===== config.mk =====
export PLATFORM = asap7
export DESIGN_NAME = muldiv_sched
export DESIGN_NICKNAME = d
export VERILOG_FILES = /design/src/rtl/muldiv_sched.sv
export SDC_FILE = /design/constraint.sdc
export NUM_CORES = 1
export LEC_CHECK = 0
export BUFFER_PORTS_ARGS = -buffer_cell BUFx2_ASAP7_75t_R
export CORE_MARGIN = 1
export CORE_UTILIZATION = 27
export CORNER = BC
export DETAILED_ROUTE_END_ITERATION = 10
export HOLD_SLACK_MARGIN = 6.0
export PLACE_DENSITY = 0.46
export RECOVER_POWER = 50
export SLEW_MARGIN = 20
export SYNTH_ARGS = -nofsm -noshare
export SYNTH_HDL_FRONTEND = slang
export SYNTH_SLANG_ARGS = --single-unit

===== constraint.sdc =====
# times in ps, capacitances in fF
create_clock -name clk -period 970 [get_ports clk]
set_input_delay 97 -clock clk [delete_from_list [all_inputs] [get_ports clk]]
set_output_delay 97 -clock clk [all_outputs]
set_load 2 [all_outputs]

===== src/rtl/muldiv_sched.sv =====
// Iterative HI/LO multiply/divide unit with its own sequencing controller.
// A start in EX runs a 32-step shift-add multiply or restoring divide, then a
// single FIX cycle applies sign correction and commits HI/LO.
module muldiv_sched #(
   parameter int unsigned XLEN  = 32,
   parameter int unsigned CNT_W = 5
) (
   input  logic            clk,
   input  logic            reset,
   input  logic            EX_MulDivStart,
   input  logic [1:0]      EX_Op,
   input  logic [XLEN-1:0] EX_A,
   input  logic [XLEN-1:0] EX_B,
   input  logic            EX_WriteHi,
   input  logic            EX_WriteLo,
   input  logic [XLEN-1:0] EX_WriteData,
   input  logic            EX_Flush,
   input  logic            ID_ReadHiLo,
   input  logic            ID_MulDiv,
   output logic            Busy,
   output logic            Stall_Req,
   output logic [XLEN-1:0] HI,
   output logic [XLEN-1:0] LO
);

   typedef enum logic [1:0] {StIdle, StRun, StFix} state_e;

   localparam logic [CNT_W-1:0] CntLast = CNT_W'(XLEN - 1);

   state_e            state_q, state_d;
   logic [CNT_W-1:0]  cnt_q, cnt_d;
   logic [1:0]        op_q, op_d;
   logic [XLEN-1:0]   a_q, a_d;          // |A|: multiplicand
   logic [XLEN-1:0]   b_q, b_d;          // |B|: divisor
   logic [XLEN-1:0]   raw_a_q, raw_a_d;  // unmodified A for divide-by-zero HI
   logic              neg_quo_q, neg_quo_d;
   logic              neg_rem_q, neg_rem_d;
   logic              dz_q, dz_d;
   logic [XLEN-1:0]   p_hi_q, p_hi_d;    // product high / remainder
   logic [XLEN-1:0]   p_lo_q, p_lo_d;    // multiplier+product low / quotient
   logic [XLEN-1:0]   hi_q, hi_d;
   logic [XLEN-1:0]   lo_q, lo_d;

   logic              idle, accept, wr_ok, sgn;
   logic [XLEN-1:0]   abs_a, abs_b;
   logic [XLEN:0]     add_sum, rem_sh, diff;
   logic              ge;
   logic [XLEN-1:0]   mul_hi, mul_lo, div_hi, div_lo;
   logic [2*XLEN-1:0] prod, prod_neg;
   logic              unused_diff_msb;

   assign idle   = (state_q == StIdle);
   assign accept = idle & EX_MulDivStart & ~EX_Flush;
   assign wr_ok  = idle & ~EX_Flush;
   assign sgn    = ~EX_Op[0];
   assign abs_a  = (sgn & EX_A[XLEN-1]) ? -EX_A : EX_A;
   assign abs_b  = (sgn & EX_B[XLEN-1]) ? -EX_B : EX_B;

   // One iteration of each datapath, computed from the current accumulator
   always_comb begin
      add_sum = {1'b0, p_hi_q} + (p_lo_q[0] ? {1'b0, a_q} : '0);
      mul_hi  = add_sum[XLEN:1];
      mul_lo  = {add_sum[0], p_lo_q[XLEN-1:1]};
      rem_sh  = {p_hi_q, p_lo_q[XLEN-1]};
      ge      = (rem_sh >= {1'b0, b_q});
      diff    = rem_sh - {1'b0, b_q};
      // remainder stays below the divisor, so the low XLEN bits always suffice
      div_hi  = ge ? diff[XLEN-1:0] : rem_sh[XLEN-1:0];
      div_lo  = {p_lo_q[XLEN-2:0], ge};
      prod     = {p_hi_q, p_lo_q};
      prod_neg = -prod;
   end

   assign unused_diff_msb = diff[XLEN];

   // State register
   always_ff @(posedge clk or posedge reset) begin
      if (reset) state_q <= StIdle;
      else       state_q <= state_d;
   end

   // Next-state logic
   always_comb begin
      state_d = state_q;
      case (state_q)
         StIdle:  if (accept) state_d = StRun;
         StRun:   if (cnt_q == CntLast) state_d = StFix;
         StFix:   state_d = StIdle;
         default: state_d = StIdle;
      endcase
   end

   // FSM outputs
   always_comb begin
      Busy      = (state_q != StIdle);
      Stall_Req = Busy & (ID_ReadHiLo | ID_MulDiv);
   end

   // Datapath next-state: operand latch, iterate, commit, mthi/mtlo
   always_comb begin
      cnt_d     = cnt_q;
      op_d      = op_q;
      a_d       = a_q;
      b_d       = b_q;
      raw_a_d   = raw_a_q;
      neg_quo_d = neg_quo_q;
      neg_rem_d = neg_rem_q;
      dz_d      = dz_q;
      p_hi_d    = p_hi_q;
      p_lo_d    = p_lo_q;
      hi_d      = hi_q;
      lo_d      = lo_q;
      case (state_q)
         StIdle: begin
            if (wr_ok & EX_WriteHi) hi_d = EX_WriteData;
            if (wr_ok & EX_WriteLo) lo_d = EX_WriteData;
            if (accept) begin
               op_d      = EX_Op;
               a_d       = abs_a;
               b_d       = abs_b;
               raw_a_d   = EX_A;
               neg_quo_d = sgn & (EX_A[XLEN-1] ^ EX_B[XLEN-1]);
               neg_rem_d = sgn & EX_A[XLEN-1];
               dz_d      = (EX_B == '0);
               cnt_d     = '0;
               p_hi_d    = '0;
               p_lo_d    = EX_Op[1] ? abs_a : abs_b;
            end
         end
         StRun: begin
            p_hi_d = op_q[1] ? div_hi : mul_hi;
            p_lo_d = op_q[1] ? div_lo : mul_lo;
            if (cnt_q != CntLast) cnt_d = cnt_q + CNT_W'(1);
         end
         StFix: begin
            if (!op_q[1]) begin
               {hi_d, lo_d} = neg_quo_q ? prod_neg : prod;
            end else if (dz_q) begin
               lo_d = '1;
               hi_d = raw_a_q;
            end else begin
               lo_d = neg_quo_q ? -p_lo_q : p_lo_q;
               hi_d = neg_rem_q ? -p_hi_q : p_hi_q;
            end
         end
         default: ;
      endcase
   end

   // Datapath registers
   always_ff @(posedge clk or posedge reset) begin
      if (reset) begin
         cnt_q     <= '0;
         op_q      <= '0;
         a_q       <= '0;
         b_q       <= '0;
         raw_a_q   <= '0;
         neg_quo_q <= 1'b0;
         neg_rem_q <= 1'b0;
         dz_q      <= 1'b0;
         p_hi_q    <= '0;
         p_lo_q    <= '0;
         hi_q      <= '0;
         lo_q      <= '0;
      end else begin
         cnt_q     <= cnt_d;
         op_q      <= op_d;
         a_q       <= a_d;
         b_q       <= b_d;
         raw_a_q   <= raw_a_d;
         neg_quo_q <= neg_quo_d;
         neg_rem_q <= neg_rem_d;
         dz_q      <= dz_d;
         p_hi_q    <= p_hi_d;
         p_lo_q    <= p_lo_d;
         hi_q      <= hi_d;
         lo_q      <= lo_d;
      end
   end

   assign HI = hi_q;
   assign LO = lo_q;

endmodule


==> impl_metrics.toml, run 1 <==
[status]
status = "finished with violations"
violations = "max-capacitance violations, max-slew violations"

[global_routing]
track_usage = 0.0978
use_m4 = 0.0246
grt-ovfl-total = 0
grt_pass1_vias = 22300
grt_pass1_wl_um = 15800
use_m3 = 0.196
grt-busiest-layer = "M2"
grt_use_m2 = 0.237
grt_max_degree = 132

[route]
drt_pass1_iterations = 4
wl_m3_um = 5520
wirelength_m2_um = 4630
via_count = 26700
drcViolationCount = 0
drtIter0Drc = 614
ant_nets = 0
routedWlPerCell_um = 3.69
wirelength_um = 11500
avgViaCountPerCell = 8.57
wl_m4_um = 1030

[synthesis]
synthArstFlopShare = 1.00
syn_avg_cell_area_um2 = 0.128
synth-adder-area-share = 0.0134
synth_cells = 2541
synth_area_leaders = "DFFASRHQNx1 (27%), XNOR2x2 (12%), OA21x2 (6.6%)"
ys_warn_count = 1
synth_most_common_cell = "XNOR2x2"
yosys.area.top_type = "DFFASRHQNx1"
ys_seq_area_frac = 0.273
synth_commonest_cells = "XNOR2x2 (248), DFFASRHQNx1 (234), AO21x1 (216)"
synthXorXnorAreaFrac = 0.138
synth-simple-area-share = 0.229
synth.top_cell.area_share = 0.273
synth-compound-area-share = 0.276
syn_area_um2 = 325
synth_comb_area_leader = "compound AO/OA/AOI/OAI gates"
synth_top_flop_cell = "DFFASRHQNx1"
ys_seq_elements = 234
ys_types = 53

[place]
pre_cts_ws_ps = 459
gp_congestion = 0.629
numPortBuffers = 171
hpwl_um = 8850

[sta]
fin_tns_setup_ps = 0
slew_headroom = -0.371
skew_ps = 7.76
setup_ws_ps = 412
max_clock_freq_mhz = 1790
tightest_slew_ps = 439
slew_violations = 58
period_needed_ps = 558
final-setup-viol-count = 0
timing.final.hold_violations = 0
finalCritPeriodShare = 0.575
rsz0062_at_grt = "false"

[final_layout]
drive_above_1_share = 0.407
nNetsFinal = 2890
fillers = 5614
area_delta_synth_final_pct = 7.99
diodes = 0

[floorplan]
rows = 128
core_mm2 = 0.00120
io-pin-count = 172
fp.dieArea_mm2 = 0.00135
start_util = 0.271
chipWidth_um = 36.7
dieHeight_um = 36.7

[clocking]
cts_buffers = 16
root_buffer = "BUFx8"
cts_max_level = 1
cts_tree = "built"
cts_resized = 0
ctsHoldBuffers = 0
clock-sinks = 234
path_clk_slew_ps = 16
clkLatencyLatePin_ps = 70
postCtsSetupRepairBufs = 0
cts_buffer_depth = 3

[setup_path]
r2r_start = "p_lo_q[0]$_DFFE_PP0P_"
criticalPathCategory = "reg -> reg"
worstReg2RegEnd = "p_hi_q[29]$_DFFE_PP0P_"
start_kind = "register"
r2r_cells = 12
critPathRequiredTime_ps = 1022
end_kind = "register"
worstPathArrival_ps = 610
r2r_slack_ps = 412
path_max_fanout = 53

[min_path]
hold-path-endpoint = "raw_a_q[12]$_DFFE_PP0P_"
min_path_type = "in -> reg"
holdPathStages = 2
min-delay-start = "EX_A[12]"

[power_and_ir_drop]
power_mw = 4.55
p_leak_nw = 208
vdd_ir_drop_max_mv = 2.49
cellPowerDensity_mw_per_mm2 = 13000

[flow_run]
drv_cap = 1
## logic make-up (layout without fill, tap and decap cells)
family | count (synthesis) | count (layout)
flops | 234 | 234
buf+inv | 383 | 401
other cells | 1 | 234
xor+xnor | 279 | 279
fa+ha+maj | 32 | 32
compound gates | 803 | 803
simple gates | 809 | 809
## metal layers
metal / vias to the layer above / part of all wire
M2: 15700 / 0.40
M7: - / 0
M6: 0 / 0.00035
M4: 189 / 0.090
M1: 9148 / -
M3: 1656 / 0.48
M5: 2 / 0.026
## state kept, by name, indices dropped and copies added (netlist names)
name / flops
p_lo_q: 32
b_q: 32
neg_rem_q: 1
HI: 32
state_q: 2
raw_a_q: 31
neg_quo_q: 1
LO: 32
a_q: 32
dz_q: 1
p_hi_q: 32
cnt_q: 5
op_q: 1
## power breakdown
group | switching, mW | internal [mW]
combinational | 1.45 | 1.78
clock | 0.153 | 0.165
sequential | 0.335 | 0.663
## per-stage QoR
stage | hold slack [ps] | cell area (µm²) | utilization | cells
finish | 43.0 | 351 | 0.293 | 3113
global route | 38.2 | 351 | 0.293 | 3113
CTS | 36.1 | 349 | 0.292 | 3107
detailed placement | 43.6 | 343 | 0.287 | 3079
global placement | 43.8 | 343 | 0.287 | 3079
floorplan | 37.2 | 335 | - | 2774
## layout by cell type, fill, tap and decap left out, drive strengths merged, types with 4 or more instances in the layout
cell	instances
AO31	6
NAND3	5
OR3	118
AO32	32
BUF	213
AOI211	4
OR2	69
INV	188
AOI22	6
AO221	70
OR5	12
OA22	6
AO22	7
OAI21	41
XNOR2	249
OAI22	5
TIEHI	234
AO222	8
AND4	35
NAND2	181
AOI21	63
OA211	116
DFFASRHQN	234
AND3	94
MAJ	30
AO21	216
OA21	211
AND2	167
NOR2	82
NOR3	6
OR4	21
XOR2	30
AND5	19
## layout make-up
type / count / area [µm²] / area share
clock buffers: 22 / 5.64 / 0.0161
clock inverters: 6 / 0.525 / 0.00150
inverters: 182 / 8.00 / 0.0228
multi-input cells: 1923 / 213 / 0.607
flip-flops and latches: 234 / 88.7 / 0.253
well taps: 321 / 9.36 / 0.0267
tie cells: 234 / 10.2 / 0.0292
repair buffers: 191 / 15.3 / 0.0435
## worst max path at each step
stage,startpoint,endpoint,slack (ps),cells past startpoint
finish,p_lo_q[0]$_DFFE_PP0P_,p_hi_q[29]$_DFFE_PP0P_,412,12
global route,p_lo_q[0]$_DFFE_PP0P_,p_hi_q[29]$_DFFE_PP0P_,428,12
CTS,p_lo_q[0]$_DFFE_PP0P_,p_hi_q[29]$_DFFE_PP0P_,452,11
detailed placement,p_lo_q[0]$_DFFE_PP0P_,p_hi_q[29]$_DFFE_PP0P_,459,11
global placement,p_lo_q[0]$_DFFE_PP0P_,p_hi_q[27]$_DFFE_PP0P_,461,11
floorplan,reset,HI[0]$_DFFE_PP0P_,429,1
## critical path, cell delays in order, from the launching register on
cell         delay (ps)
DFFASRHQNx1          56
BUFx6f               28
BUFx16f              29
INVx1               117
OAI21x1              32
AO32x1               32
AO31x2               18
AOI211x1             29
AO21x1               25
AOI221x1             23
OA21x2               23
XNOR2x2              20
AO221x1              17
Note: power is estimated with default switching activity, not from simulation.
==> run 2: changes to the inputs <==
- ABC_AREA: unset -> 1
- clock period: 970 -> 528 ps (I/O delays scaled with it)
==> run 2 against run 1 <==
The run still ends with max-capacitance violations, max-slew violations unresolved. Clock power is 84% higher. Flip-flop and latch count stayed put. Die area is 9.9% higher. Cell area is 12% higher. Clock skew is 0.76 ps higher. Core utilization is 0.52 points higher. Combinational power is 91% higher. Global-route usage is 0.35 points higher. Critical path depth is 5 lower. Maximum frequency is 20% higher. Sequential power is 75% higher. Register-to-register slack worse by 350 ps. Highest routed layer is now M5.
==> impl_metrics.toml, run 2 <==
[final_layout]
final_cell_area_um2 = 393
layout_commonest_cell = "AO21x1"
drive_above_1_share = 0.241
diodes = 0
seq_area_um2 = 88.7
multi_input_area_um2 = 239
fin_cells = 3763
area_delta_synth_final_pct = 9.54
layout_common_cells = "AO21x1 (388), INVx1 (365), NOR2x1 (331)"
fillers = 6561
nNetsFinal = 3525

[global_routing]
grt_pass1_wl_um = 17700
grt-ovfl-total = 0
grt_max_degree = 98
grt_pass1_vias = 24500
track_usage = 0.101

[power_and_ir_drop]
p_int_mw = 4.12
combPwrFrac = 0.726
p_leak_nw = 216
vdd_ir_drop_max_mv = 4.53
power.switching_mw = 4.39
cellPowerDensity_mw_per_mm2 = 21700
p_seq_frac = 0.205
p_sw_frac = 0.516
p_clk_frac = 0.069

[place]
numPortBuffers = 171
hpwl_um = 10300
pre_cts_ws_ps = 83.9
gp_congestion = 0.594
dp.cells = 3659
placed_cell_area_um2 = 380

[floorplan]
start_util = 0.272
dieHeight_um = 38.4
io-pin-count = 172
fp.dieArea_mm2 = 0.00148
rows = 134
chipWidth_um = 38.4
core_mm2 = 0.00132

[synthesis]
ys_seq_area_frac = 0.247
synth_cells = 3053
synth_commonest_cells = "AO21x1 (388), INVx1 (369), NOR2x1 (332)"
ys_types = 48
syn_area_um2 = 359
synth.top_cell.area_share = 0.247
yosys.area.top_type = "DFFASRHQNx1"
ys_warn_count = 1
synth_top_flop_cell = "DFFASRHQNx1"
synth_area_leaders = "DFFASRHQNx1 (25%), AO21x1 (9.5%), AOI21x1 (8.4%)"
syn_avg_cell_area_um2 = 0.117
synthArstFlopShare = 1.00
synth_most_common_cell = "AO21x1"
ys_seq_elements = 234

[setup_path]
cpMaxStageDelayCell = "INVx1"
crit_path_frequent_cell = "INVx1"
worstPathArrival_ps = 519
cp_cell_sequence = "INVx1, NOR2x2, INVx2, AND2x2, INVx1, OA211x2, AOI21x1"
end_kind = "register"
path_max_fanout = 40
cp_num_cells = 7
critPathRequiredTime_ps = 584
r2r_cells = 7
r2r_start = "state_q[0]$_DFFE_PP0P_"
start_kind = "register"
slowest_delay_ps = 97
criticalPathCategory = "reg -> reg"
crit_family = "buffers and inverters"
r2r_slack_ps = 65
cp-startpoint = "state_q[0]$_DFFE_PP0P_"
critPathBufInv = 3

[sta]
rsz0062_at_grt = "false"
final-setup-viol-count = 0
period_needed_ps = 463
skew_ps = 8.52
slew_violations = 111
tightest_slew_ps = 399
finalCritPeriodShare = 0.878
slew_headroom = -0.246
fin_tns_setup_ps = 0
max_clock_freq_mhz = 2160
setup_ws_ps = 64.5
timing.final.hold_violations = 0

[status]
status = "finished with violations"
violations = "max-capacitance violations, max-slew violations"

[route]
ant_nets = 0
drtIter0Drc = 489
wl_m3_um = 5970
routedWlPerCell_um = 3.42
drt_pass1_iterations = 4
drcViolationCount = 0
wirelength_m2_um = 5660
via_count = 29000
avgViaCountPerCell = 7.71
wirelength_um = 12900
wl_m4_um = 1070

[clocking]
cts_buffers = 16
clkLatencyLatePin_ps = 73
postCtsSetupRepairBufs = 0
root_buffer = "BUFx8"
cts_tree = "built"
cts_buffer_depth = 3
clock-sinks = 234
cts_max_level = 1
path_clk_slew_ps = 13

[min_path]
min_path_type = "in -> reg"
min-delay-start = "EX_WriteData[20]"
holdPathStages = 4

[flow_run]
drv_cap = 1
==> run 2: power groups by stage <==
stage | Sequential, mW | Combinational (mW) | Clock (mW)
CTS | 1.74 | 6.14 | 0.590
global route | 1.77 | 6.43 | 0.610
floorplan | 1.49 | 5.47 | 0
detailed placement | 1.75 | 6.12 | 0
finish | 1.75 | 6.18 | 0.584
global placement | 1.76 | 6.11 | 0
==> run 2: area by class of cell <==
type,instances,share of cell area
Sequential cell,234,0.226
Clock buffer,20,0.0134
Inverter,385,0.0438
Tie cell,234,0.0261
Timing Repair Buffer,274,0.0526
Tap cell,336,0.0249
Clock inverter,8,0.00442
Multi-Input combinational cell,2272,0.609
==> run 2: tightest hold or removal path, cell delays in order <==
cell and delay, ps:
BUFx2 11, AND2x2 15, AOI21x1 9, AOI21x1 7
==> run 2: final timing paths <==
| path | end |
|---|---|
| worst max-delay path | LO[16]$_DFFE_PP0P_ |
| worst min-delay path | HI[20]$_DFFE_PP0P_ |
| worst max register to register | LO[16]$_DFFE_PP0P_ |
| worst min register to register | LO[17]$_DFFE_PP0P_ |
| max in group asynchronous | raw_a_q[26]$_DFFE_PP0P_ |
| min in group asynchronous | HI[19]$_DFFE_PP0P_ |
==> run 2: cell families (layout without fill, tap and decap cells) <==
| kind of cell | count (synthesis) | after routing | share of synthesized area |
|---|---|---|---|
| flip-flops | 234 | 234 | 0.247 |
| AO/OA/AOI/OAI | 1050 | 1050 | 0.311 |
| buffers and inverters | 546 | 687 | 0.0857 |
| other | 1 | 234 | 0.000122 |
| adder cells (fa/ha/maj) | 5 | 5 | 0.00224 |
| AND/OR/NAND/NOR | 1052 | 1052 | 0.280 |
| XOR/XNOR | 165 | 165 | 0.0744 |
==> run 2: routing by layer <==
| layer | vias up | part of all wire | track usage |
|---|---|---|---|
| M5 | 0 | 0.013 | 0.00902 |
| M3 | 1454 | 0.46 | 0.196 |
| M4 | 145 | 0.083 | 0.0277 |
| M2 | 16900 | 0.44 | 0.261 |
| M1 | 10500 | - | - |
| M7 | - | 0 | 0 |
| M6 | 0 | 0 | 0 |
==> run 2: through the flow <==
| stage | hold slack (ps) | power (mW) | util |
|---|---|---|---|
| after floorplan | 36.9 | 6.96 | - |
| after global placement | 39.5 | 7.87 | 0.289 |
| after detailed placement | 39.5 | 7.87 | 0.289 |
| after CTS | 6.14 | 8.47 | 0.298 |
| after global routing | 8.97 | 8.81 | 0.298 |
| final | 13.7 | 8.51 | 0.298 |
==> run 2: repair_timing <==
action                    CTS  global route
hold endpoints to repair   69             0
gates resized for setup     0             0
hold buffers               76             0
==> run 3: changes to the inputs <==
- CORE_UTILIZATION: 27 -> 60
- PLACE_DENSITY: 0.46 -> 0.83
- SLEW_MARGIN: 20 -> unset
- clock period: 528 -> 570 ps (I/O delays scaled with it)
==> run 3 against run 2 <==
The flow still finishes with violations (max-capacitance violations, max-slew violations). Clock-buffer cell count up 1. Global-route usage up 7.1 points. Combinational power down 8.6%. Via count up 1.6%. Power down 8.7%. Hold slack worse by 5.8 ps. Largest power group unchanged.
==> impl_metrics.toml, run 3 (synthesis results as in run 2) <==
[final_layout]
drive_above_1_share = 0.223
fin_cells = 3529
layout_commonest_cell = "AO21x1"
area_delta_synth_final_pct = 6.45
nNetsFinal = 3449
final_cell_area_um2 = 382
layout_common_cells = "AO21x1 (388), INVx1 (365), NOR2x1 (331)"
diodes = 0
utilization = 0.644

[clocking]
cts_buffer_depth = 3
cts_tree = "built"
ctsHoldBuffers = 4
cts_resized = 0
cts_max_level = 1
cts_buffers = 15
postCtsSetupRepairBufs = 0
root_buffer = "BUFx8"
path_clk_slew_ps = 15
clock-sinks = 234
clkLatencyLatePin_ps = 67

[sta]
timing.final.hold_violations = 0
period_needed_ps = 425
slew_headroom = -0.567
fin_tns_setup_ps = 0
rsz0062_at_grt = "false"
tightest_slew_ps = 502
final-setup-viol-count = 0
slew_violations = 135
whs_ps = 7.89
skew_ps = 6.93
setup_ws_ps = 145
max_clock_freq_mhz = 2350
finalCritPeriodShare = 0.745

[floorplan]
fp.dieArea_um2 = 699
dieHeight_um = 26.4
core_um2 = 593
chipWidth_um = 26.4
io-pin-count = 172
rows = 90
start_util = 0.605

[route]
drtIter0Drc = 739
ant_nets = 0
avgViaCountPerCell = 8.35
routedWlPerCell_um = 2.93
wirelength_um = 10300
drt_pass1_iterations = 4
via_count = 29500
drcViolationCount = 0

[place]
dp.cells = 3500
hpwl_um = 8320
numPortBuffers = 171
gp_congestion = 0.699
placed_cell_area_um2 = 375
pre_cts_ws_ps = 156

[global_routing]
grt-ovfl-total = 0
grt_max_degree = 135
track_usage = 0.172
grt_pass1_vias = 25300
grt_pass1_wl_um = 15000

[setup_path]
critPathRequiredTime_ps = 620
criticalPathCategory = "reg -> reg"
path_max_fanout = 37
cp-startpoint = "state_q[0]$_DFFE_PP0P_"
worstPathArrival_ps = 475
start_kind = "register"
end_kind = "register"
r2r_start = "state_q[0]$_DFFE_PP0P_"

[status]
violations = "max-capacitance violations, max-slew violations"
status = "finished with violations"

[power_and_ir_drop]
p_leak_nw = 212
power_mw = 7.77
cellPowerDensity_mw_per_mm2 = 20400
vdd_ir_drop_max_mv = 6.64

[min_path]
min-delay-start = "EX_A[1]"
min_path_type = "in -> reg"

[flow_run]
drv_cap = 1
[run 3: cell types whose count changed in the layout (fill, tap and decap cells not counted), moves of 2 or more]
cell / previous run / this run
BUFx2: 252 / 178
BUFx6f: 6 / 4
CKINVDCx6p67: 2 / 0
BUFx12: 1 / 3
[run 3: worst paths after layout]
path                                           to  slack (ps)  depth (start not counted)
setup / recovery               LO[16]$_DFFE_PP0P_         145                          7
hold / removal             raw_a_q[1]$_DFFE_PP0P_           8                          2
setup reg to reg               LO[16]$_DFFE_PP0P_         145                          7
hold reg to reg                LO[17]$_DFFE_PP0P_          40                          1
max in group asynchronous     a_q[27]$_DFFE_PP0P_         243                          3
min in group asynchronous     a_q[10]$_DFFE_PP0P_          59                          2
[run 3: report_power, final]
group	switching [mW]	total [mW]	internal (mW)
Clock	0.240	0.515	0.274
Sequential	0.491	1.61	1.12
Combinational	3.22	5.65	2.43
[run 3: cell type report]
type / instances / area [µm²]
multi-input cells: 2272 / 239
fillers: 3073 / 211
flip-flops and latches: 234 / 88.7
inverters: 385 / 17.2
repair buffers: 199 / 15.1
tie cells: 234 / 10.2
clock buffers: 21 / 5.50
well taps: 180 / 5.25
clock inverters: 4 / 0.583
[run 3: per-layer routing]
layer  share of wire  wire, µm  global-route usage  up-vias
M5             0.024       244              0.0260       22
M6            0.0012        12                   0        2
M1                 -         -                   -    10300
M4              0.19      2000              0.0817      240
M2              0.31      3190               0.396    15800
M7                 0         0                   0        -
M3              0.47      4880               0.340     3029
[run 3: critical path, cell delays in order, from the launching register on]
cell,delay (ps)
DFFASRHQNx1,57
INVx1,22
NOR2x2,27
INVx2,63
AND2x2,62
INVx1,85
OA211x2,64
AOI21x1,10
